Note: the PDK is modified. The flow below ran on ASAP7 with modified .lib files, in which the cells' delays, pin capacitances and power were randomly rescaled. The results are therefore not those of the original ASAP7. The other PDK files (.lef, .gds, wire RC) are unchanged.

### src/rtl/ramb16_ctrl_pkg.sv
// rtl/ramb16_ctrl_pkg.sv - shared geometry, word type and FSM states for the RAMB16 port-A sequencer
package ramb16_ctrl_pkg;
  localparam int RAM_DEPTH = 512;
  localparam int RAM_AW    = 9;
  localparam int RAM_DW    = 32;
  localparam int RAM_PW    = 4;
  localparam int RAM_WW    = RAM_DW + RAM_PW;

  typedef logic [RAM_WW-1:0] ram_word_t;

  typedef enum logic {
    ST_INIT,
    ST_ARB
  } state_t;
endpackage

### src/rtl/rr_arbiter.sv
// rtl/rr_arbiter.sv - combinational round-robin picker starting the search at ptr_i
module rr_arbiter #(
  parameter int NREQ = 2,
  parameter int IW   = (NREQ > 1) ? $clog2(NREQ) : 1
) (
  input  logic [NREQ-1:0] req_i,
  input  logic [IW-1:0]   ptr_i,
  input  logic            en_i,
  output logic [NREQ-1:0] gnt_o,
  output logic [IW-1:0]   idx_o,
  output logic            any_o
);
  always_comb begin
    int          j;
    logic [IW-1:0] jj;
    logic        found;
    gnt_o = '0;
    idx_o = '0;
    found = 1'b0;
    j     = 0;
    jj    = '0;
    if (en_i) begin
      for (int k = 0; k < NREQ; k++) begin
        j = int'(ptr_i) + k;
        if (j >= NREQ) j = j - NREQ;
        jj = IW'(j);
        if (!found && req_i[jj]) begin
          found     = 1'b1;
          gnt_o[jj] = 1'b1;
          idx_o     = jj;
        end
      end
    end
    any_o = found;
  end
endmodule

### src/rtl/ramb16_s36_port_arb.sv
// rtl/ramb16_s36_port_arb.sv - clears a RAMB16_S36 port A after reset, then shares it round-robin
module ramb16_s36_port_arb
  import ramb16_ctrl_pkg::*;
#(
  parameter int          NREQ      = 2,
  parameter logic [35:0] INIT_WORD = 36'h0,
  parameter bit          SKIP_INIT = 1'b0
) (
  input  logic               CLK,
  input  logic               RST,
  input  logic [NREQ-1:0]    REQ_VALID,
  output logic [NREQ-1:0]    REQ_READY,
  input  logic [NREQ-1:0]    REQ_WE,
  input  logic [NREQ*9-1:0]  REQ_ADDR,
  input  logic [NREQ*36-1:0] REQ_DI,
  output logic [NREQ-1:0]    RSP_VALID,
  output logic [35:0]        RSP_DO,
  output logic               INIT_DONE,
  output logic               RAM_EN,
  output logic               RAM_WE,
  output logic               RAM_SSR,
  output logic [8:0]         RAM_ADDR,
  output logic [31:0]        RAM_DI,
  output logic [3:0]         RAM_DIP,
  input  logic [31:0]        RAM_DO,
  input  logic [3:0]         RAM_DOP
);
  localparam int IW = (NREQ > 1) ? $clog2(NREQ) : 1;

  state_t            state_q, state_d;
  logic [RAM_AW-1:0] cnt_q, cnt_d;
  logic [IW-1:0]     ptr_q, ptr_d;
  logic              tag_vld_q, tag_vld_d;
  logic [IW-1:0]     tag_idx_q, tag_idx_d;
  logic [NREQ-1:0]   gnt;
  logic [IW-1:0]     gnt_idx;
  logic              gnt_any;
  logic              arb_en;
  ram_word_t         wr_word;

  // RST masks grants immediately so nothing is accepted that the reset edge would then discard.
  assign arb_en = (state_q == ST_ARB) && !RST;

  rr_arbiter #(.NREQ(NREQ), .IW(IW)) u_arb (
    .req_i (REQ_VALID),
    .ptr_i (ptr_q),
    .en_i  (arb_en),
    .gnt_o (gnt),
    .idx_o (gnt_idx),
    .any_o (gnt_any)
  );

  always_comb begin
    state_d   = state_q;
    cnt_d     = cnt_q;
    ptr_d     = ptr_q;
    tag_vld_d = 1'b0;
    tag_idx_d = tag_idx_q;
    REQ_READY = '0;
    RAM_EN    = 1'b0;
    RAM_WE    = 1'b0;
    RAM_ADDR  = '0;
    wr_word   = '0;
    if (!RST) begin
      case (state_q)
        ST_INIT: begin
          RAM_EN   = 1'b1;
          RAM_WE   = 1'b1;
          RAM_ADDR = cnt_q;
          wr_word  = INIT_WORD;
          cnt_d    = cnt_q + 1'b1;
          if (cnt_q == RAM_AW'(RAM_DEPTH - 1)) state_d = ST_ARB;
        end
        ST_ARB: begin
          REQ_READY = gnt;
          if (gnt_any) begin
            RAM_EN    = 1'b1;
            RAM_WE    = REQ_WE[gnt_idx];
            RAM_ADDR  = REQ_ADDR[int'(gnt_idx)*RAM_AW +: RAM_AW];
            wr_word   = REQ_DI[int'(gnt_idx)*RAM_WW +: RAM_WW];
            ptr_d     = (int'(gnt_idx) == NREQ - 1) ? '0 : gnt_idx + 1'b1;
            tag_vld_d = !REQ_WE[gnt_idx];
            tag_idx_d = gnt_idx;
          end
        end
        default: ;
      endcase
    end
  end

  always_ff @(posedge CLK) begin
    if (RST) begin
      state_q   <= SKIP_INIT ? ST_ARB : ST_INIT;
      cnt_q     <= '0;
      ptr_q     <= '0;
      tag_vld_q <= 1'b0;
      tag_idx_q <= '0;
    end else begin
      state_q   <= state_d;
      cnt_q     <= cnt_d;
      ptr_q     <= ptr_d;
      tag_vld_q <= tag_vld_d;
      tag_idx_q <= tag_idx_d;
    end
  end

  always_comb begin
    RSP_VALID = '0;
    if (tag_vld_q && !RST) RSP_VALID[tag_idx_q] = 1'b1;
  end

  assign RSP_DO    = {RAM_DOP, RAM_DO};
  assign INIT_DONE = (state_q == ST_ARB) && !RST;
  assign RAM_SSR   = 1'b0;
  assign RAM_DI    = wr_word[RAM_DW-1:0];
  assign RAM_DIP   = wr_word[RAM_WW-1:RAM_DW];
endmodule

### config.mk
export PLATFORM = asap7
export DESIGN_NAME = ramb16_s36_port_arb
export DESIGN_NICKNAME = d
export VERILOG_FILES = /design/src/rtl/ramb16_ctrl_pkg.sv /design/src/rtl/rr_arbiter.sv /design/src/rtl/ramb16_s36_port_arb.sv
export SDC_FILE = /design/constraint.sdc
export NUM_CORES = 1
export LEC_CHECK = 0
export BUFFER_PORTS_ARGS = -buffer_cell BUFx2_ASAP7_75t_R
export CAP_MARGIN = 20
export CORE_MARGIN = 0.5
export CORE_UTILIZATION = 34
export CORNER = TC
export DETAILED_ROUTE_END_ITERATION = 8
export GPL_ROUTABILITY_DRIVEN = 1
export PLACE_DENSITY = 0.83
export SLEW_MARGIN = 5
export SYNTH_ARGS = -nofsm -noshare
export SYNTH_HDL_FRONTEND = slang
export SYNTH_SLANG_ARGS = --single-unit
export TC_NLDM_LIB_FILES = /design/modified/asap7sc7p5t_AO_RVT_TT_nldm_211120.lib /design/modified/asap7sc7p5t_INVBUF_RVT_TT_nldm_220122.lib /design/modified/asap7sc7p5t_OA_RVT_TT_nldm_211120.lib /design/modified/asap7sc7p5t_SIMPLE_RVT_TT_nldm_211120.lib /design/modified/asap7sc7p5t_SEQ_RVT_TT_nldm_220123.lib
### constraint.sdc
# times in ps, capacitances in fF
create_clock -name CLK -period 202 [get_ports CLK]
set_input_delay 20.2 -clock CLK [delete_from_list [all_inputs] [get_ports CLK]]
set_output_delay 20.2 -clock CLK [all_outputs]
set_load 2 [all_outputs]
### asap7_excerpts/config.mk
# Some lines of asap7/config.mk
# The design's config.mk overrides what is set with ?=.
export DONT_USE_CELLS          = *x1p*_ASAP7* *xp*_ASAP7*
export DONT_USE_CELLS          += SDF* ICG*
export PLACE_DENSITY ?= 0.60
export MIN_ROUTING_LAYER       ?= M2
export MIN_CLK_ROUTING_LAYER   ?= M4
export MAX_ROUTING_LAYER       ?= M7
### asap7_excerpts/tech.lef
# Some lines of asap7/lef/asap7_tech_1x_201209.lef
LAYER M1
  TYPE ROUTING ;
  DIRECTION VERTICAL ;
  PITCH 0.036 ;
  WIDTH 0.018 ;
END M1
LAYER M2
  TYPE ROUTING ;
  DIRECTION HORIZONTAL ;
  WIDTH 0.018 ;
  PITCH 0.045 0.036 ;
END M2
LAYER M3
  TYPE ROUTING ;
  DIRECTION VERTICAL ;
  PITCH 0.036 ;
  WIDTH 0.018 ;
END M3
LAYER M4
  TYPE ROUTING ;
  DIRECTION HORIZONTAL ;
  PITCH 0.048 ;
  WIDTH 0.024 ;
END M4
LAYER M5
  TYPE ROUTING ;
  DIRECTION VERTICAL ;
  PITCH 0.048 ;
  WIDTH 0.024 ;
END M5
LAYER M6
  TYPE ROUTING ;
  DIRECTION HORIZONTAL ;
  PITCH 0.064 ;
  WIDTH 0.032 ;
END M6
LAYER M7
  TYPE ROUTING ;
  DIRECTION VERTICAL ;
  PITCH 0.064 ;
  WIDTH 0.032 ;
  TYPE ROUTING ;
  DIRECTION VERTICAL ;
END M7
# Some lines of asap7/lef/asap7sc7p5t_28_R_1x_220121a.lef
SITE asap7sc7p5t
  CLASS CORE ;
  SIZE 0.054 BY 0.270 ;
END asap7sc7p5t
### asap7_excerpts/setRC.tcl
# Some lines of asap7/setRC.tcl
# kohm/um and fF/um, for estimates until the routed wires are extracted.
set_layer_rc -layer M2 -resistance 4.62311E-02 -capacitance 1.84542E-01
set_layer_rc -layer M3 -resistance 3.63251E-02 -capacitance 1.53955E-01
set_layer_rc -layer M4 -resistance 2.03083E-02 -capacitance 1.89434E-01
set_layer_rc -layer M5 -resistance 1.93005E-02 -capacitance 1.71593E-01
set_layer_rc -layer M6 -resistance 1.18619E-02 -capacitance 1.76146E-01
set_layer_rc -layer M7 -resistance 1.25311E-02 -capacitance 1.47030E-01
set_wire_rc -signal -resistance 3.23151E-02 -capacitance 1.73323E-01
set_wire_rc -clock -resistance 5.13971E-02 -capacitance 1.44549E-01
### asap7_excerpts/modified/cells.lib
/* Modified .lib (not the original ASAP7 values) */
/* Excerpt of the modified library that the flow read. It holds, for a selection of cell families,
   the type with the most total area after synthesis of run 1. It also covers part of the worst
   setup path after layout of run 1. Some of that path's arcs have their delay table, with only the
   index points near the path's slews and loads. Where several tables fit an arc's edges, the
   slowest sets its delay; tables that set no delay on this path are left out. Further tables are
   examples, with their first few index points only. Units and nominal conditions, the same in each
   file, are given once. Everything else is left out. */
/* /design/modified/asap7sc7p5t_AO_RVT_TT_nldm_211120.lib (modified) */
library (asap7sc7p5t_AO_RVT_TT_nldm_211120) {
  delay_model : table_lookup;
  capacitive_load_unit (1,ff);
  leakage_power_unit : "1pW";
  time_unit : "1ps";
  voltage_unit : "1V";
  input_threshold_pct_fall : 50;
  input_threshold_pct_rise : 50;
  nom_voltage : 0.7;
  output_threshold_pct_fall : 50;
  output_threshold_pct_rise : 50;
  slew_lower_threshold_pct_fall : 10;
  slew_lower_threshold_pct_rise : 10;
  slew_upper_threshold_pct_fall : 90;
  slew_upper_threshold_pct_rise : 90;
  lu_table_template (delay_template_7x7_x1) {
    variable_1 : input_net_transition;
    variable_2 : total_output_net_capacitance;
  }
  power_lut_template (power_template_7x7_x1) {
    variable_1 : input_transition_time;
    variable_2 : total_output_net_capacitance;
  }
  cell (AO222x2_ASAP7_75t_R) {
    area : 0.17496;
    pin (Y) {
      direction : output;
      function : "(A1 * A2) + (B1 * B2) + (C1 * C2)";
      max_capacitance : 92.16;
      timing () {
        related_pin : "C1";
        timing_sense : positive_unate;
        timing_type : combinational;
        when : "(A1 * !A2 * B1 * !B2 * C2)";
        cell_fall (delay_template_7x7_x1) {
          index_1 ("5, 10");
          index_2 ("1.44, 2.88");
          values ( \
            "25.468, 28.2909", \
            "26.1703, 28.9902" \
          );
        }
      }
    }
    pin (A1) {
      direction : input;
      capacitance : 0.602755;
    }
    pin (A2) {
      direction : input;
      capacitance : 0.566133;
    }
    pin (B1) {
      direction : input;
      capacitance : 0.598838;
    }
    pin (B2) {
      direction : input;
      capacitance : 0.548951;
    }
    pin (C1) {
      direction : input;
      capacitance : 0.648058;
    }
    pin (C2) {
      direction : input;
      capacitance : 0.600366;
    }
  }
  cell (AO22x1_ASAP7_75t_R) {
    area : 0.13122;
    leakage_power () {
      value : 235.801;
    }
    pin (Y) {
      direction : output;
      function : "(A1 * A2) + (B1 * B2)";
      max_capacitance : 46.08;
      internal_power () {
        related_pin : "B2";
        when : "(!A1 * !A2 * B1)";
        rise_power (power_template_7x7_x1) {
          index_1 ("5, 10");
          index_2 ("0.72, 1.44, 2.88");
          values ( \
            "0.126574, 0.131761, 0.136671", \
            "0.123122, 0.12778, 0.132799" \
          );
        }
      }
    }
    pin (A1) {
      direction : input;
      capacitance : 0.410615;
    }
    pin (A2) {
      direction : input;
      capacitance : 0.449434;
    }
    pin (B1) {
      direction : input;
      capacitance : 0.436625;
    }
    pin (B2) {
      direction : input;
      capacitance : 0.465786;
    }
  }
}
/* /design/modified/asap7sc7p5t_INVBUF_RVT_TT_nldm_220122.lib (modified) */
library (asap7sc7p5t_INVBUF_RVT_TT_nldm_211120) {
  lu_table_template (delay_template_7x7_x1) {
    variable_1 : input_net_transition;
    variable_2 : total_output_net_capacitance;
  }
  power_lut_template (power_template_7x7_x1) {
    variable_1 : input_transition_time;
    variable_2 : total_output_net_capacitance;
  }
  cell (BUFx2_ASAP7_75t_R) {
    area : 0.0729;
    leakage_power () {
      value : 160.983;
    }
    pin (Y) {
      direction : output;
      function : "A";
      max_capacitance : 92.16;
      internal_power () {
        related_pin : "A";
        rise_power (power_template_7x7_x1) {
          index_1 ("5, 10, 20");
          index_2 ("1.44, 2.88, 5.76");
          values ( \
            "0.154676, 0.162073, 0.168752", \
            "0.151432, 0.158214, 0.165779", \
            "0.144679, 0.149009, 0.153866" \
          );
        }
      }
    }
    pin (A) {
      direction : input;
      capacitance : 0.528936;
    }
  }
  cell (BUFx6f_ASAP7_75t_R) {
    area : 0.1458;
    pin (Y) {
      direction : output;
      function : "A";
      max_capacitance : 184.32;
      timing () {
        related_pin : "A";
        timing_sense : positive_unate;
        timing_type : combinational;
        cell_fall (delay_template_7x7_x1) {
          index_1 ("5, 10, 20");
          index_2 ("2.88, 5.76");
          values ( \
            "13.0018, 14.8455", \
            "14.5024, 16.3477", \
            "17.4335, 19.2527" \
          );
        }
      }
    }
    pin (A) {
      direction : input;
      capacitance : 1.19084;
    }
  }
  cell (INVx1_ASAP7_75t_R) {
    area : 0.04374;
    leakage_power () {
      value : 78.7846;
    }
    pin (Y) {
      direction : output;
      function : "!A";
      max_capacitance : 46.08;
      timing () {
        related_pin : "A";
        timing_sense : negative_unate;
        timing_type : combinational;
        cell_rise (delay_template_7x7_x1) {
          index_1 ("5, 10, 20");
          index_2 ("0.72, 1.44");
          values ( \
            "6.63086, 9.4476", \
            "8.35139, 11.1513", \
            "11.1295, 14.6579" \
          );
        }
      }
    }
    pin (A) {
      direction : input;
      capacitance : 0.533138;
    }
  }
}
/* /design/modified/asap7sc7p5t_OA_RVT_TT_nldm_211120.lib (modified) */
library (asap7sc7p5t_OA_RVT_TT_nldm_211120) {
  lu_table_template (delay_template_7x7_x1) {
    variable_1 : input_net_transition;
    variable_2 : total_output_net_capacitance;
  }
  cell (OA211x2_ASAP7_75t_R) {
    area : 0.11664;
    leakage_power () {
      value : 169.537;
    }
    pin (Y) {
      direction : output;
      function : "(A1 * B * C) + (A2 * B * C)";
      max_capacitance : 92.16;
      timing () {
        related_pin : "B";
        timing_sense : positive_unate;
        timing_type : combinational;
        when : "(A1 * A2 * C)";
        cell_fall (delay_template_7x7_x1) {
          index_1 ("5, 10, 20");
          index_2 ("2.88, 5.76");
          values ( \
            "40.2721, 46.893", \
            "42.1044, 48.6863", \
            "45.4838, 52.1103" \
          );
        }
      }
    }
    pin (A1) {
      direction : input;
      capacitance : 0.409997;
    }
    pin (A2) {
      direction : input;
      capacitance : 0.434203;
    }
    pin (B) {
      direction : input;
      capacitance : 0.330802;
    }
    pin (C) {
      direction : input;
      capacitance : 0.339741;
    }
  }
}
/* /design/modified/asap7sc7p5t_SIMPLE_RVT_TT_nldm_211120.lib (modified) */
library (asap7sc7p5t_SIMPLE_RVT_TT_nldm_211120) {
  lu_table_template (delay_template_7x7_x1) {
    variable_1 : input_net_transition;
    variable_2 : total_output_net_capacitance;
  }
  cell (AND2x4_ASAP7_75t_R) {
    area : 0.1458;
    leakage_power () {
      value : 563.197;
    }
    pin (Y) {
      direction : output;
      function : "(A * B)";
      max_capacitance : 184.32;
      timing () {
        related_pin : "B";
        timing_sense : positive_unate;
        timing_type : combinational;
        cell_fall (delay_template_7x7_x1) {
          index_1 ("5, 10");
          index_2 ("2.88, 5.76");
          values ( \
            "19.4152, 22.6291", \
            "21.1503, 24.3996" \
          );
        }
      }
    }
    pin (A) {
      direction : input;
      capacitance : 1.02282;
    }
    pin (B) {
      direction : input;
      capacitance : 0.986417;
    }
  }
  cell (NAND2x1_ASAP7_75t_R) {
    area : 0.08748;
    leakage_power () {
      value : 120.431;
    }
    pin (Y) {
      direction : output;
      function : "(!A) + (!B)";
      max_capacitance : 46.08;
      timing () {
        related_pin : "A";
        timing_sense : negative_unate;
        timing_type : combinational;
        cell_rise (delay_template_7x7_x1) {
          index_1 ("5, 10");
          index_2 ("0.72, 1.44");
          values ( \
            "11.8299, 15.2091", \
            "13.7854, 17.2756" \
          );
        }
      }
    }
    pin (A) {
      direction : input;
      capacitance : 1.01989;
    }
    pin (B) {
      direction : input;
      capacitance : 1.02004;
    }
  }
  cell (NOR2x1_ASAP7_75t_R) {
    area : 0.08748;
    leakage_power () {
      value : 165.767;
    }
    pin (Y) {
      direction : output;
      function : "(!A * !B)";
      max_capacitance : 46.08;
    }
    pin (A) {
      direction : input;
      capacitance : 0.961306;
    }
    pin (B) {
      direction : input;
      capacitance : 0.976493;
    }
  }
  cell (NOR2x2_ASAP7_75t_R) {
    area : 0.1458;
    pin (Y) {
      direction : output;
      function : "(!A * !B)";
      max_capacitance : 92.16;
      timing () {
        related_pin : "B";
        timing_sense : negative_unate;
        timing_type : combinational;
        cell_fall (delay_template_7x7_x1) {
          index_1 ("20, 40");
          index_2 ("1.44, 2.88");
          values ( \
            "7.79051, 9.8637", \
            "10.1759, 13.0294" \
          );
        }
      }
    }
    pin (A) {
      direction : input;
      capacitance : 1.85356;
    }
    pin (B) {
      direction : input;
      capacitance : 1.9688;
    }
  }
  cell (OR3x1_ASAP7_75t_R) {
    area : 0.08748;
    leakage_power () {
      value : 168.925;
    }
    pin (Y) {
      direction : output;
      function : "(A) + (B) + (C)";
      max_capacitance : 46.08;
      timing () {
        related_pin : "A";
        timing_sense : positive_unate;
        timing_type : combinational;
        cell_rise (delay_template_7x7_x1) {
          index_1 ("5, 10");
          index_2 ("0.72, 1.44, 2.88");
          values ( \
            "11.442, 14.0739, 19.0754", \
            "12.8831, 15.51, 20.5194" \
          );
        }
      }
    }
    pin (A) {
      direction : input;
      capacitance : 0.526443;
    }
    pin (B) {
      direction : input;
      capacitance : 0.492225;
    }
    pin (C) {
      direction : input;
      capacitance : 0.49248;
    }
  }
  cell (TIELOx1_ASAP7_75t_R) {
    area : 0.04374;
    leakage_power () {
      value : 2.69861;
    }
    pin (L) {
      direction : output;
      function : "0";
    }
  }
  cell (XNOR2x2_ASAP7_75t_R) {
    area : 0.16038;
    leakage_power () {
      value : 335.883;
    }
    pin (Y) {
      direction : output;
      function : "(A * B) + (!A * !B)";
      max_capacitance : 92.16;
      timing () {
        related_pin : "A";
        timing_sense : positive_unate;
        timing_type : combinational;
        when : "B";
        cell_rise (delay_template_7x7_x1) {
          index_1 ("5, 10");
          index_2 ("1.44, 2.88, 5.76");
          values ( \
            "24.1316, 28.2042, 35.1981", \
            "25.404, 29.476, 36.4713" \
          );
        }
      }
    }
    pin (A) {
      direction : input;
      capacitance : 0.739218;
    }
    pin (B) {
      direction : input;
      capacitance : 0.714664;
    }
  }
}
/* /design/modified/asap7sc7p5t_SEQ_RVT_TT_nldm_220123.lib (modified) */
library (asap7sc7p5t_SEQ_RVT_TT_nldm_220123) {
  lu_table_template (delay_template_7x7) {
    variable_1 : input_net_transition;
    variable_2 : total_output_net_capacitance;
  }
  power_lut_template (passive_power_template_7x1) {
    variable_1 : input_transition_time;
  }
  cell (DFFHQNx1_ASAP7_75t_R) {
    area : 0.2916;
    leakage_power () {
      value : 358.39;
    }
    pin (QN) {
      direction : output;
      function : "IQN";
      max_capacitance : 46.08;
      timing () {
        related_pin : "CLK";
        timing_sense : non_unate;
        timing_type : rising_edge;
        cell_rise (delay_template_7x7) {
          index_1 ("5, 10, 20");
          index_2 ("0.72, 1.44, 2.88, 5.76");
          values ( \
            "31.4134, 34.6782, 39.9956, 48.9117", \
            "32.5696, 35.8381, 41.1566, 50.0715", \
            "34.7526, 38.0221, 43.34, 52.2556" \
          );
        }
      }
    }
    pin (CLK) {
      direction : input;
      capacitance : 0.356052;
      internal_power () {
        when : "(!D * !QN)";
        fall_power (passive_power_template_7x1) {
          index_1 ("5, 10");
          values ( \
            "0.826325, 0.821383" \
          );
        }
      }
    }
    pin (D) {
      direction : input;
      capacitance : 0.419117;
    }
    ff (IQN,IQNN) {
      clocked_on : "CLK";
      next_state : "!D";
    }
  }
}
Results with the modified .lib:
Use of the excerpt's cells after synthesis of run 1 --
Instances and area:
- AO22x1 | number 38, area 4.986 µm²
- DFFHQNx1 | number 13, area 3.791 µm²
- BUFx2 | number 46, area 3.353 µm²
- AO222x2 | number 6, area 1.050 µm²
- AND2x4 | number 7, area 1.021 µm²
- OR3x1 | number 7, area 0.612 µm²
- BUFx6f | number 4, area 0.583 µm²
- INVx1 | number 12, area 0.525 µm²
- NAND2x1 | number 5, area 0.437 µm²
- NOR2x1 | number 5, area 0.437 µm²
- OA211x2 | number 3, area 0.350 µm²
- XNOR2x2 | number 2, area 0.321 µm²
- NOR2x2 | number 1, area 0.146 µm²
- TIELOx1 | number 1, area 0.044 µm²
- other types (15) | number 36, area 3.543 µm²
- total | number 186, area 21.199 µm²

Cell delays on the worst setup path of the routed design of run 1 --
With extracted wires. A load is pins plus wire; the timer also models wire resistance, so a delay can differ from the table's value at that load.
Start of the path: path type reg-to-output, clock arrival at the launching flip-flop 32.0 ps
Arcs:
- DFFHQNx1 | timing arc CLK to QN, transitions rise to rise, input wire delay 0.0 ps, input slew 16.9 ps, fanout 2, load 2.73 fF, arc delay 42.0 ps, output arrival 74.0 ps
- NOR2x2 | timing arc B to Y, transitions rise to fall, input wire delay 0.2 ps, input slew 24.3 ps, fanout 2, load 1.13 fF, arc delay 7.8 ps, output arrival 82.0 ps
- OA211x2 | timing arc B to Y, transitions fall to fall, input wire delay 0.0 ps, input slew 7.3 ps, fanout 3, load 3.56 fF, arc delay 42.5 ps, output arrival 124.6 ps
- BUFx3 | timing arc A to Y, transitions fall to fall, input wire delay 0.3 ps, input slew 23.8 ps, fanout 4, load 3.02 fF, arc delay 20.9 ps, output arrival 145.8 ps
- AO222x2 | timing arc C1 to Y, transitions fall to fall, input wire delay 0.4 ps, input slew 10.0 ps, fanout 1, load 1.02 fF, arc delay 25.3 ps, output arrival 171.6 ps
- AND2x4 | timing arc B to Y, transitions fall to fall, input wire delay 0.1 ps, input slew 8.9 ps, fanout 1, load 1.28 fF, arc delay 19.0 ps, output arrival 190.6 ps
- BUFx6f | timing arc A to Y, transitions fall to fall, input wire delay 0.1 ps, input slew 8.2 ps, fanout 1, load 2.16 fF, arc delay 13.5 ps, output arrival 204.2 ps
End of the path: arrival 204.3 ps, required time 181.8 ps, slack -22.5 ps

Results with the modified .lib:
==> results of run 1 <==
registers in the layout (all words and copies together) (netlist names):
| name | cells |
|---|---|
| state_q | 1 |
| ptr_q | 1 |
| tag_idx_q | 1 |
| tag_vld_q | 1 |
| cnt_q | 9 |
power groups by stage:
stage	logic, W	registers, W	clock network, W
after floorplan	0.0000321	0.000118	0
after global placement	0.0000461	0.000118	0
after detailed placement	0.0000464	0.000118	0
after CTS	0.0000492	0.000114	0.0000390
after global routing	0.0000523	0.000114	0.0000409
final	0.0000503	0.000114	0.0000389
cell type report:
cell class                 instances  share of cell area
sequential                        13               0.105
timing repair buffer             169               0.462
tie                                1             0.00121
clock buffer                       4             0.00808
inverter                          13              0.0162
multi-input combinational        104               0.360
tap                               58              0.0469
cell usage in the layout (no fill, tap or decap):
cell and instances:
AO22x1 6, AO22x2 32, AO21x2 2, OR4x1 4, AO32x1 1, DFFHQNx1 13, NOR2x1 5, AND3x1 7
AND3x4 1, XNOR2x2 2, AO221x1 1, INVx1 12, TIELOx1 1, BUFx6f 43, AO21x1 4, OA211x2 3
INVx2 1, OR3x1 7, OAI21x1 2, NAND2x1 4, NOR2x2 1, OA21x2 3, AND4x1 1, BUFx4f 2
AND2x4 7, XNOR2x1 1, NAND2x2 1, BUFx3 13, AO222x2 6, BUFx2 110, BUFx12f 5, AND2x2 3
cell families after synthesis:
group,after synthesis,share of synthesized area
AND/OR/NAND/NOR,41,0.195
flip-flops,13,0.179
AO/OA/AOI/OAI,60,0.365
other,1,0.00206
XOR/XNOR,3,0.0234
buffers and inverters,68,0.235
worst min path at each step:
| stage | to |
|---|---|
| final | ptr_q |
| after global routing | tag_idx_q |
| after detailed placement | RSP_DO[12] |
| after floorplan | ptr_q |
| after CTS | ptr_q |
| after global placement | RSP_DO[12] |
repair_timing:
| action | CTS | global route |
|---|---|---|
| pin swaps | 31 | 9 |
| cloned | 3 | 0 |
| gates resized for setup | 108 | 25 |
| setup buffers | 8 | 3 |
| hold buffers | 0 | 0 |
| endpoints found under the setup margin | 47 | 47 |
per-stage QoR:
step	setup WS, ps	TNS (ps)	cells
floorplan	17.9	0	186
global placement	1.34	0	345
detailed placement	-2.30	-12.5	345
CTS	-25.0	-769	359
global route	-28.4	-968	362
finish	-22.5	-700	362
metal layers:
layer,vias to the layer above,GRT usage,share of wire
M6,0,0.0107,0.0058
M4,133,0.0403,0.16
M2,1096,0.197,0.30
M5,14,0.0459,0.078
M7,-,0,0
M1,870,-,-
M3,212,0.198,0.45
worst reg2reg max path, stage by stage, from the launching register on:
cell	delay [ps]
DFFHQNx1	42
BUFx3	30
INVx2	25
OR4x1	38
NAND2x1	15
OA211x2	28
==> results.ini, run 1 <==
[outcome]
status = complete, but fails checks
violations = negative setup slack

[critical_path]
setup.worst_path.end = RAM_ADDR[2]
worst_r2r_path_depth = 5
crit_buf_inv = 2
critical_path.top_delay_family = compound AO/OA/AOI/OAI gates
r2r-end = cnt_q[3]
cp-start-kind = register
crit_chain = NOR2x2, OA211x2, BUFx3, AO222x2, AND2x4, BUFx6f
cp-end-kind = primary output
slowest_stage = OA211x2
rrSetupSlack_ps = 16
reg2reg_from = state_q
cp_num_cells = 6
crit_required_ps = 182
path_class = register to primary output
cpPeakStageDelay_ps = 43
path_max_fanout = 4
critPathLaunch = state_q
worstPathArrival_ps = 204

[synthesis]
ys.flop_type = DFFHQNx1
synthCells = 186
ys_top_cells_by_count = BUFx2 (46), AO22x1 (38), DFFHQNx1 (13)
yosysMostFrequentCell = BUFx2
syn_area_sq_um = 21.2
syn-num-nets = 318
async_flop_share = 0
yosysTopAreaCell = AO22x1
netlist.area_leader.share = 0.235
synth_area_leaders = AO22x1 (24%), DFFHQNx1 (18%), BUFx2 (16%)
avgSynthCellArea_sq_um = 0.114
synth.distinct_cells = 29
yosysSeqAreaShare = 0.179
synth_seq_cells = 13
synth_warnings = 1

[timing]
drv_slew = 0
hold_violations = 0
holdWs_ps = 16.8
final.period_utilization = 1.11
tightest_slew_ps = 42.4
fin_worst_skew_ps = 1.56
fin_ws_ps = -22.5
maxSlewHeadroom = 0.868
fmax_mhz = 4450
rsz0062_at_grt = yes
finalSetupViolCount = 47
layout_min_cycle_time_ps = 225

[drt]
m4_length_microns = 111
wirelength_m2_microns = 209
wl_m3_microns = 314
dr.pass1.iters = 3
wire_per_inst_microns = 1.91
vias = 2325
drcViolationCount = 0
ant_nets = 0
viasPerCell = 6.42
drtIter0Drc = 24
finalWirelength_microns = 692

[clock_network]
insertion_delay_ps = 32
cts_max_level = 1
cts_tree = built
clockBufferDepth = 2
clk_pin_slew_ps = 17
cts_inserted_buffers = 3
cts_root_buf = BUFx2
clock_sinks = 13

[global_route]
grt_pass1_vias = 2269
grt_first_pass_wirelength_microns = 1020
track_usage = 0.0999
grt_max_degree = 20
grt_overflow_total = 0

[floorplanning]
die_area_sq_um = 79.1
row_count = 29
initial_core_util = 0.346
die_x_microns = 8.90
die_h_microns = 8.90
core-area_sq_um = 61.3
boundaryPins = 221

[pwr]
intPower_w = 0.000162
powerDensity_nw_per_um2 = 5640
clkPwrFrac = 0.191
switching_share = 0.201
p_seq_frac = 0.561
p_total_w = 0.000203
power_frac_comb = 0.247
leakagePower_nw = 72.4
vdd_drop_max_uv = 1340
switchingPower_w = 0.0000409

[worst_hold_path]
hold_path_depth = 3
min_from = RST
hp-class = primary input to register

[finish]
antennaDiodeCount = 0
final.fill_count = 283
area_growth_syn_to_layout_pct = 70.2
fin_area_sq_um = 36.1
ff_latch_area_sq_um = 3.79
drive_above_1_share = 0.773
multi_input_area_sq_um = 13.0
postLayoutCoreUtil = 0.589
nets = 437

[placement]
place.gp.congestion = 0.537
dp.final_hpwl_microns = 507
portBuffers = 147
place_area_sq_um = 30.2

[job]
maxCapViolations = 0

(Power assumes the default switching activity.)
==> run 2: changes to the inputs <==
Settings changed: ABC_AREA set to 1, BUFFER_PORTS_ARGS -buffer_cell BUFx2_ASAP7_75t_R to -buffer_cell BUFx3_ASAP7_75t_R, CORE_UTILIZATION 34 to 38, PLACE_DENSITY 0.83 to 0.84.
Results with the modified .lib:
==> run 2 against run 1 <==
Net effect:
- the flow still finishes with violations (negative setup slack)
- utilization rose by 1.1 points
- maximum frequency up 2.6%
- global-route usage increased by 0.28 points
- power rose by 8.9%
- design area rose by 11%
- worst hold slack lost 10 ps
- final cell count is 22% higher
- critical endpoint is now RAM_DI[12]
- largest power group unchanged
- highest routed layer unchanged
==> results.ini, run 2 <==
[timing]
rsz0062_at_grt = yes
fin_setup_tns_ps = -573
hold_violations = 0
finalSetupViolCount = 46
drv_slew = 0
fmax_mhz = 4570
fin_worst_skew_ps = 1.95
tightest_slew_ps = 70.5
fin_ws_ps = -16.8
maxSlewHeadroom = 0.780
final.period_utilization = 1.08
layout_min_cycle_time_ps = 219
holdWs_ps = 6.78

[synthesis]
synth_seq_cells = 13
synthAdderAreaFrac = 0
synth_comb_area_leader = compound AO/OA/AOI/OAI gates
avgSynthCellArea_sq_um = 0.101
yosysMostFrequentCell = INVx1
yosys.area_share.simple = 0.187
ys_top_cells_by_count = INVx1 (56), BUFx2 (46), AOI22x1 (36)
synthXorXnorAreaFrac = 0
synth.distinct_cells = 23
syn-num-nets = 392
synth_compound_area_frac = 0.380
syn_area_sq_um = 26.2
ys.flop_type = DFFHQNx1
synth_warnings = 1
yosysSeqAreaShare = 0.145
synth_area_leaders = AOI22x1 (20%), DFFHQNx1 (14%), BUFx2 (13%)
netlist.area_leader.share = 0.200
yosysTopAreaCell = AOI22x1
synthCells = 260
async_flop_share = 0

[finish]
drive_above_1_share = 0.525
area_growth_syn_to_layout_pct = 53.1
largest_reg_flops = 9
layout_common_cells = BUFx3 (157), INVx1 (55), AOI22x1 (36)
nets = 514
fin_area_sq_um = 40.1
ff_latch_area_sq_um = 3.79
final.fill_count = 356
multi_input_area_sq_um = 14.9
antennaDiodeCount = 0
max_flop_register = cnt_q
final_common_cell = BUFx3

[drt]
vias = 2611
drcViolationCount = 0
dr.pass1.iters = 2
drtIter0Drc = 47
ant_nets = 0
wire_per_inst_microns = 1.70
viasPerCell = 5.92
finalWirelength_microns = 751

[pwr]
powerDensity_nw_per_um2 = 5520
vdd_drop_max_uv = 1870
leakagePower_nw = 71.5

[clock_network]
clockBufferDepth = 2
cts_max_level = 1
cts_inserted_buffers = 3
insertion_delay_ps = 34
cts_root_buf = BUFx2
clk_pin_slew_ps = 19
cts_tree = built
clock_sinks = 13

[floorplanning]
initial_core_util = 0.392
row_count = 30
core-area_sq_um = 66.9
die_area_sq_um = 86.5
boundaryPins = 221
die_x_microns = 9.30
die_h_microns = 9.30

[critical_path]
rrSetupSlack_ps = 35
slowest_stage = DFFHQNx1
path_max_fanout = 18
worstPathArrival_ps = 199
crit_chain = NOR2x2, NAND2x2, NOR2x2, BUFx6f, BUFx16f, AOI22x1, INVx2, BUFx3
cpPeakStageDelay_ps = 43
cp-end-kind = primary output
reg2reg_from = state_q
cp-start-kind = register
r2r-end = cnt_q[8]
path_class = register to primary output
crit_buf_inv = 4
worst_r2r_path_depth = 9
cp_common_cell = NOR2x2
critical_path.top_delay_family = buffers and inverters
crit_required_ps = 182

[placement]
dp.final_hpwl_microns = 598
portBuffers = 147
place_area_sq_um = 38.0
place_ws_ps = 12.6
place.gp.congestion = 0.505

[worst_hold_path]
hp-class = primary input to register
worstHoldEndpoint = tag_vld_q
hold_path_depth = 4
min_from = REQ_WE[0]

[global_route]
track_usage = 0.103
grt_first_pass_wirelength_microns = 1150
grt_overflow_total = 0
grt_max_degree = 36
grt_pass1_vias = 2551

[job]
maxCapViolations = 0

[outcome]
status = complete, but fails checks
violations = negative setup slack

-- run 2: cell count changes in the layout (fill, tap and decap cells not counted), moves of 7 or more --
| cell | delta |
|---|---|
| AOI22x1 | +36 |
| NOR3x1 | +12 |
| NOR2x1 | +17 |
| AO22x2 | -32 |
| BUFx3 | +144 |
| BUFx2 | -106 |
| AND2x4 | -7 |
| AOI21x1 | +26 |
| BUFx6f | -38 |
| OR3x1 | -7 |
| INVx1 | +43 |
| INVx2 | +21 |
-- run 2: worst max path at each step --
| stage | start | endpoint | slack, ps | cells past startpoint |
|---|---|---|---|---|
| global placement | state_q | RAM_DI[11] | 16 | 8 |
| finish | state_q | RAM_DI[12] | -17 | 8 |
| detailed placement | state_q | RAM_DI[11] | 13 | 8 |
| floorplan | state_q | RAM_DI[19] | -10 | 8 |
| global route | state_q | RAM_DI[5] | -23 | 8 |
| CTS | state_q | RAM_DI[2] | -11 | 8 |
-- run 2: layer usage --
metal  vias up  global-route usage  wire [microns]
M3         193               0.179             305
M7           -                   0               0
M4         151              0.0494             108
M6           0             0.00635               2
M2        1223               0.203             239
M1        1024                   -               -
M5          20              0.0739              95
-- run 2: stage by stage --
step	power, W	std cells	utilization
CTS	0.000222	434	0.583
global route	0.000228	441	0.599
detailed placement	0.000186	426	0.568
finish	0.000222	441	0.599
global placement	0.000185	426	0.568
floorplan	0.000153	260	-
-- run 2: cell families (layout without fill, tap and decap cells) --
| group | count (synthesis) | after routing |
|---|---|---|
| simple gates | 44 | 44 |
| compound gates | 75 | 75 |
| buf+inv | 127 | 248 |
| flops | 13 | 13 |
| other cells | 1 | 1 |
-- run 2: cell type report --
cell class                 count  share of cell area
multi-input combinational    119               0.372
clock inverter                 1             0.00145
sequential                    13              0.0945
tap                           60              0.0436
inverter                      76              0.0905
tie                            1             0.00109
timing repair buffer         168               0.391
clock buffer                   3             0.00545
-- run 2: timing repair --
item	CTS	global route
endpoints found under the setup margin	47	48
gates resized for setup	9	9
setup buffers	1	5
cloned	2	2
pin swaps	2	4
hold buffers	1	0
endpoints found under the hold margin	1	0
-- run 2: worst reg2reg max path: stages (launching register included) --
cell,delay [ps]
DFFHQNx1,42
BUFx3,21
INVx1,10
BUFx6f,21
NOR2x1,12
INVx1,11
NOR3x1,14
INVx1,14
NOR2x1,8
NOR2x1,7
-- run 2: power by group --
part | internal, W | switching, W
Combinational | 0.0000392 | 0.0000292
Sequential | 0.000112 | 0.00000173
Clock | 0.0000153 | 0.0000241
Total | 0.000166 | 0.0000551
==> run 3: changes to the inputs <==
Settings changed: SLEW_MARGIN 5 to not set.
Clock period 202 ps to 220 ps, I/O delays scaled along.
Results with the modified .lib:
==> run 3 against run 2 <==
Net effect:
- the run still ends with negative setup slack unresolved
- worst hold slack got worse by 4.9 ps
- combinational power decreased by 8.8%
- flip-flop and latch count unchanged
- routed wire length decreased by 1.7%
- design area decreased by 1.9%
- clock skew increased by 0.65 ps
- die area unchanged
==> results.ini, run 3 (synthesis results as in run 2) <==
[drt]
drcViolationCount = 0
finalWirelength_microns = 738
wl_m3_microns = 327
wire_per_inst_microns = 1.69
ant_nets = 0
dr.pass1.iters = 2
wirelength_m2_microns = 228
top_layer_used = M6
m4_length_microns = 94
drtIter0Drc = 29
viasPerCell = 5.93
vias = 2585

[critical_path]
path_max_fanout = 40
critPathLaunch = state_q
slowest_stage = DFFHQNx1
path_class = register to primary output
crit_chain = NOR2x2, NAND2x2, NOR2x2, BUFx10, AOI22x1, INVx2, BUFx3
cp-start-kind = register
rrSetupSlack_ps = 44
crit_required_ps = 198
r2r-end = cnt_q[8]
reg2reg_from = state_q
worst_r2r_path_depth = 9
cp-end-kind = primary output
cp_common_cell = NOR2x2
cpPeakStageDelay_ps = 42
worstPathArrival_ps = 200

[timing]
maxSlewHeadroom = 0.772
final.period_utilization = 1.01
fmax_mhz = 4500
rsz0062_at_grt = yes
finalSetupViolCount = 11
layout_min_cycle_time_ps = 222
drv_slew = 0
fin_worst_skew_ps = 2.60
fin_ws_ps = -2.33
hold_violations = 0
tightest_slew_ps = 72.8

[pwr]
switching_share = 0.238
clkPwrFrac = 0.179
intPower_w = 0.000155
p_seq_frac = 0.514
switchingPower_w = 0.0000483
power_frac_comb = 0.307
vdd_drop_max_uv = 2130
powerDensity_nw_per_um2 = 5170
leakagePower_nw = 69.2
p_total_w = 0.000203

[placement]
portBuffers = 147
dp.final_hpwl_microns = 609
place_ws_ps = 22.4
place.gp.congestion = 0.521

[outcome]
violations = negative setup slack
status = complete, but fails checks

[global_route]
track_usage = 0.0980
grt_pass1_vias = 2584
grt_overflow_total = 0
grt_first_pass_wirelength_microns = 1120
grt_max_degree = 41

[worst_hold_path]
hold_path_depth = 2
min_from = REQ_WE[1]
hp-class = primary input to register
worstHoldEndpoint = tag_vld_q

[job]
maxCapViolations = 0

[finish]
final.fill_count = 391
area_growth_syn_to_layout_pct = 50.3
largest_reg_flops = 9
drive_above_1_share = 0.519
antennaDiodeCount = 0
final_common_cell = BUFx3
multi_input_area_sq_um = 14.9
max_flop_register = cnt_q
ff_latch_area_sq_um = 3.79
nets = 509
layout_common_cells = BUFx3 (156), INVx1 (55), AOI22x1 (36)

[floorplanning]
initial_core_util = 0.392
die_area_sq_um = 86.5
die_h_microns = 9.30
core-area_sq_um = 66.9
boundaryPins = 221
die_x_microns = 9.30
row_count = 30

[clock_network]
cts_hold_buf = 0
insertion_delay_ps = 33
clock_sinks = 13
cts_root_buf = BUFx2
cts_max_level = 1
clk_pin_slew_ps = 19
cts_inserted_buffers = 3
clockBufferDepth = 2
cts_tree = built

-- run 3: cell count changes in the layout (fill, tap and decap cells not counted) --
cell / change
BUFx12f: -2
INVx2: -1
BUFx6f: -2
BUFx10: +1
BUFx3: -1
BUFx4: -1
BUFx4f: +1
-- run 3: worst max-delay path by stage --
stage | to | depth (start not counted) | slack [ps]
after floorplan | RAM_DI[19] | 8 | 0.9
after global placement | RAM_DI[3] | 8 | 26
after detailed placement | RAM_DI[10] | 8 | 22
after CTS | RAM_DI[10] | 8 | -1
after global routing | RAM_ADDR[2] | 9 | -7
final | RAM_DI[10] | 7 | -2
-- run 3: cell type report --
| cell class | count | share of cell area |
|---|---|---|
| Sequential cell | 13 | 0.0963 |
| Timing Repair Buffer | 163 | 0.379 |
| Tie cell | 1 | 0.00111 |
| Inverter | 76 | 0.0922 |
| Clock buffer | 4 | 0.00741 |
| Multi-Input combinational cell | 119 | 0.379 |
| Tap cell | 60 | 0.0444 |
-- run 3: through the flow --
stage                     cells  instance area (sq um)  hold WS (ps)  TNS, ps  utilization
final                       436                   39.4          1.89    -16.6        0.588
after global routing        436                   39.4          2.65     -135        0.588
after CTS                   429                   38.2          1.86    -3.92        0.571
after detailed placement    424                   37.7          37.3        0        0.564
after global placement      424                   37.7          37.2        0        0.564
after floorplan             260                   26.2          22.6        0            -
-- run 3: timing repair --
| action | in CTS | in global routing |
|---|---|---|
| gates resized for setup | 3 | 10 |
| gates cloned | 0 | 2 |
| setup buffers | 1 | 5 |
| pin swaps | 0 | 2 |
| endpoints found under the setup margin | 47 | 45 |
-- run 3: critical path: cells and delay by family (launching register included) --
family / cells / cell delay [ps]
AND/OR/NAND/NOR: 3 / 40
AO/OA/AOI/OAI: 1 / 17
flip-flops: 1 / 42
buffers and inverters: 3 / 50
-- run 3: power by group through the flow --
| stage | Sequential, W | Combinational [W] | Clock (W) |
|---|---|---|---|
| after global placement | 0.000108 | 0.0000621 | 0 |
| after global routing | 0.000104 | 0.0000650 | 0.0000389 |
| after detailed placement | 0.000108 | 0.0000626 | 0 |
| after CTS | 0.000105 | 0.0000628 | 0.0000365 |
| final | 0.000105 | 0.0000625 | 0.0000364 |
| after floorplan | 0.000108 | 0.0000324 | 0 |
-- run 3: layer usage --
metal	vias to the layer above	GRT usage
M7	-	0
M6	0	0.00873
M5	20	0.0666
M4	145	0.0371
M3	191	0.190
M2	1215	0.183
M1	1014	-
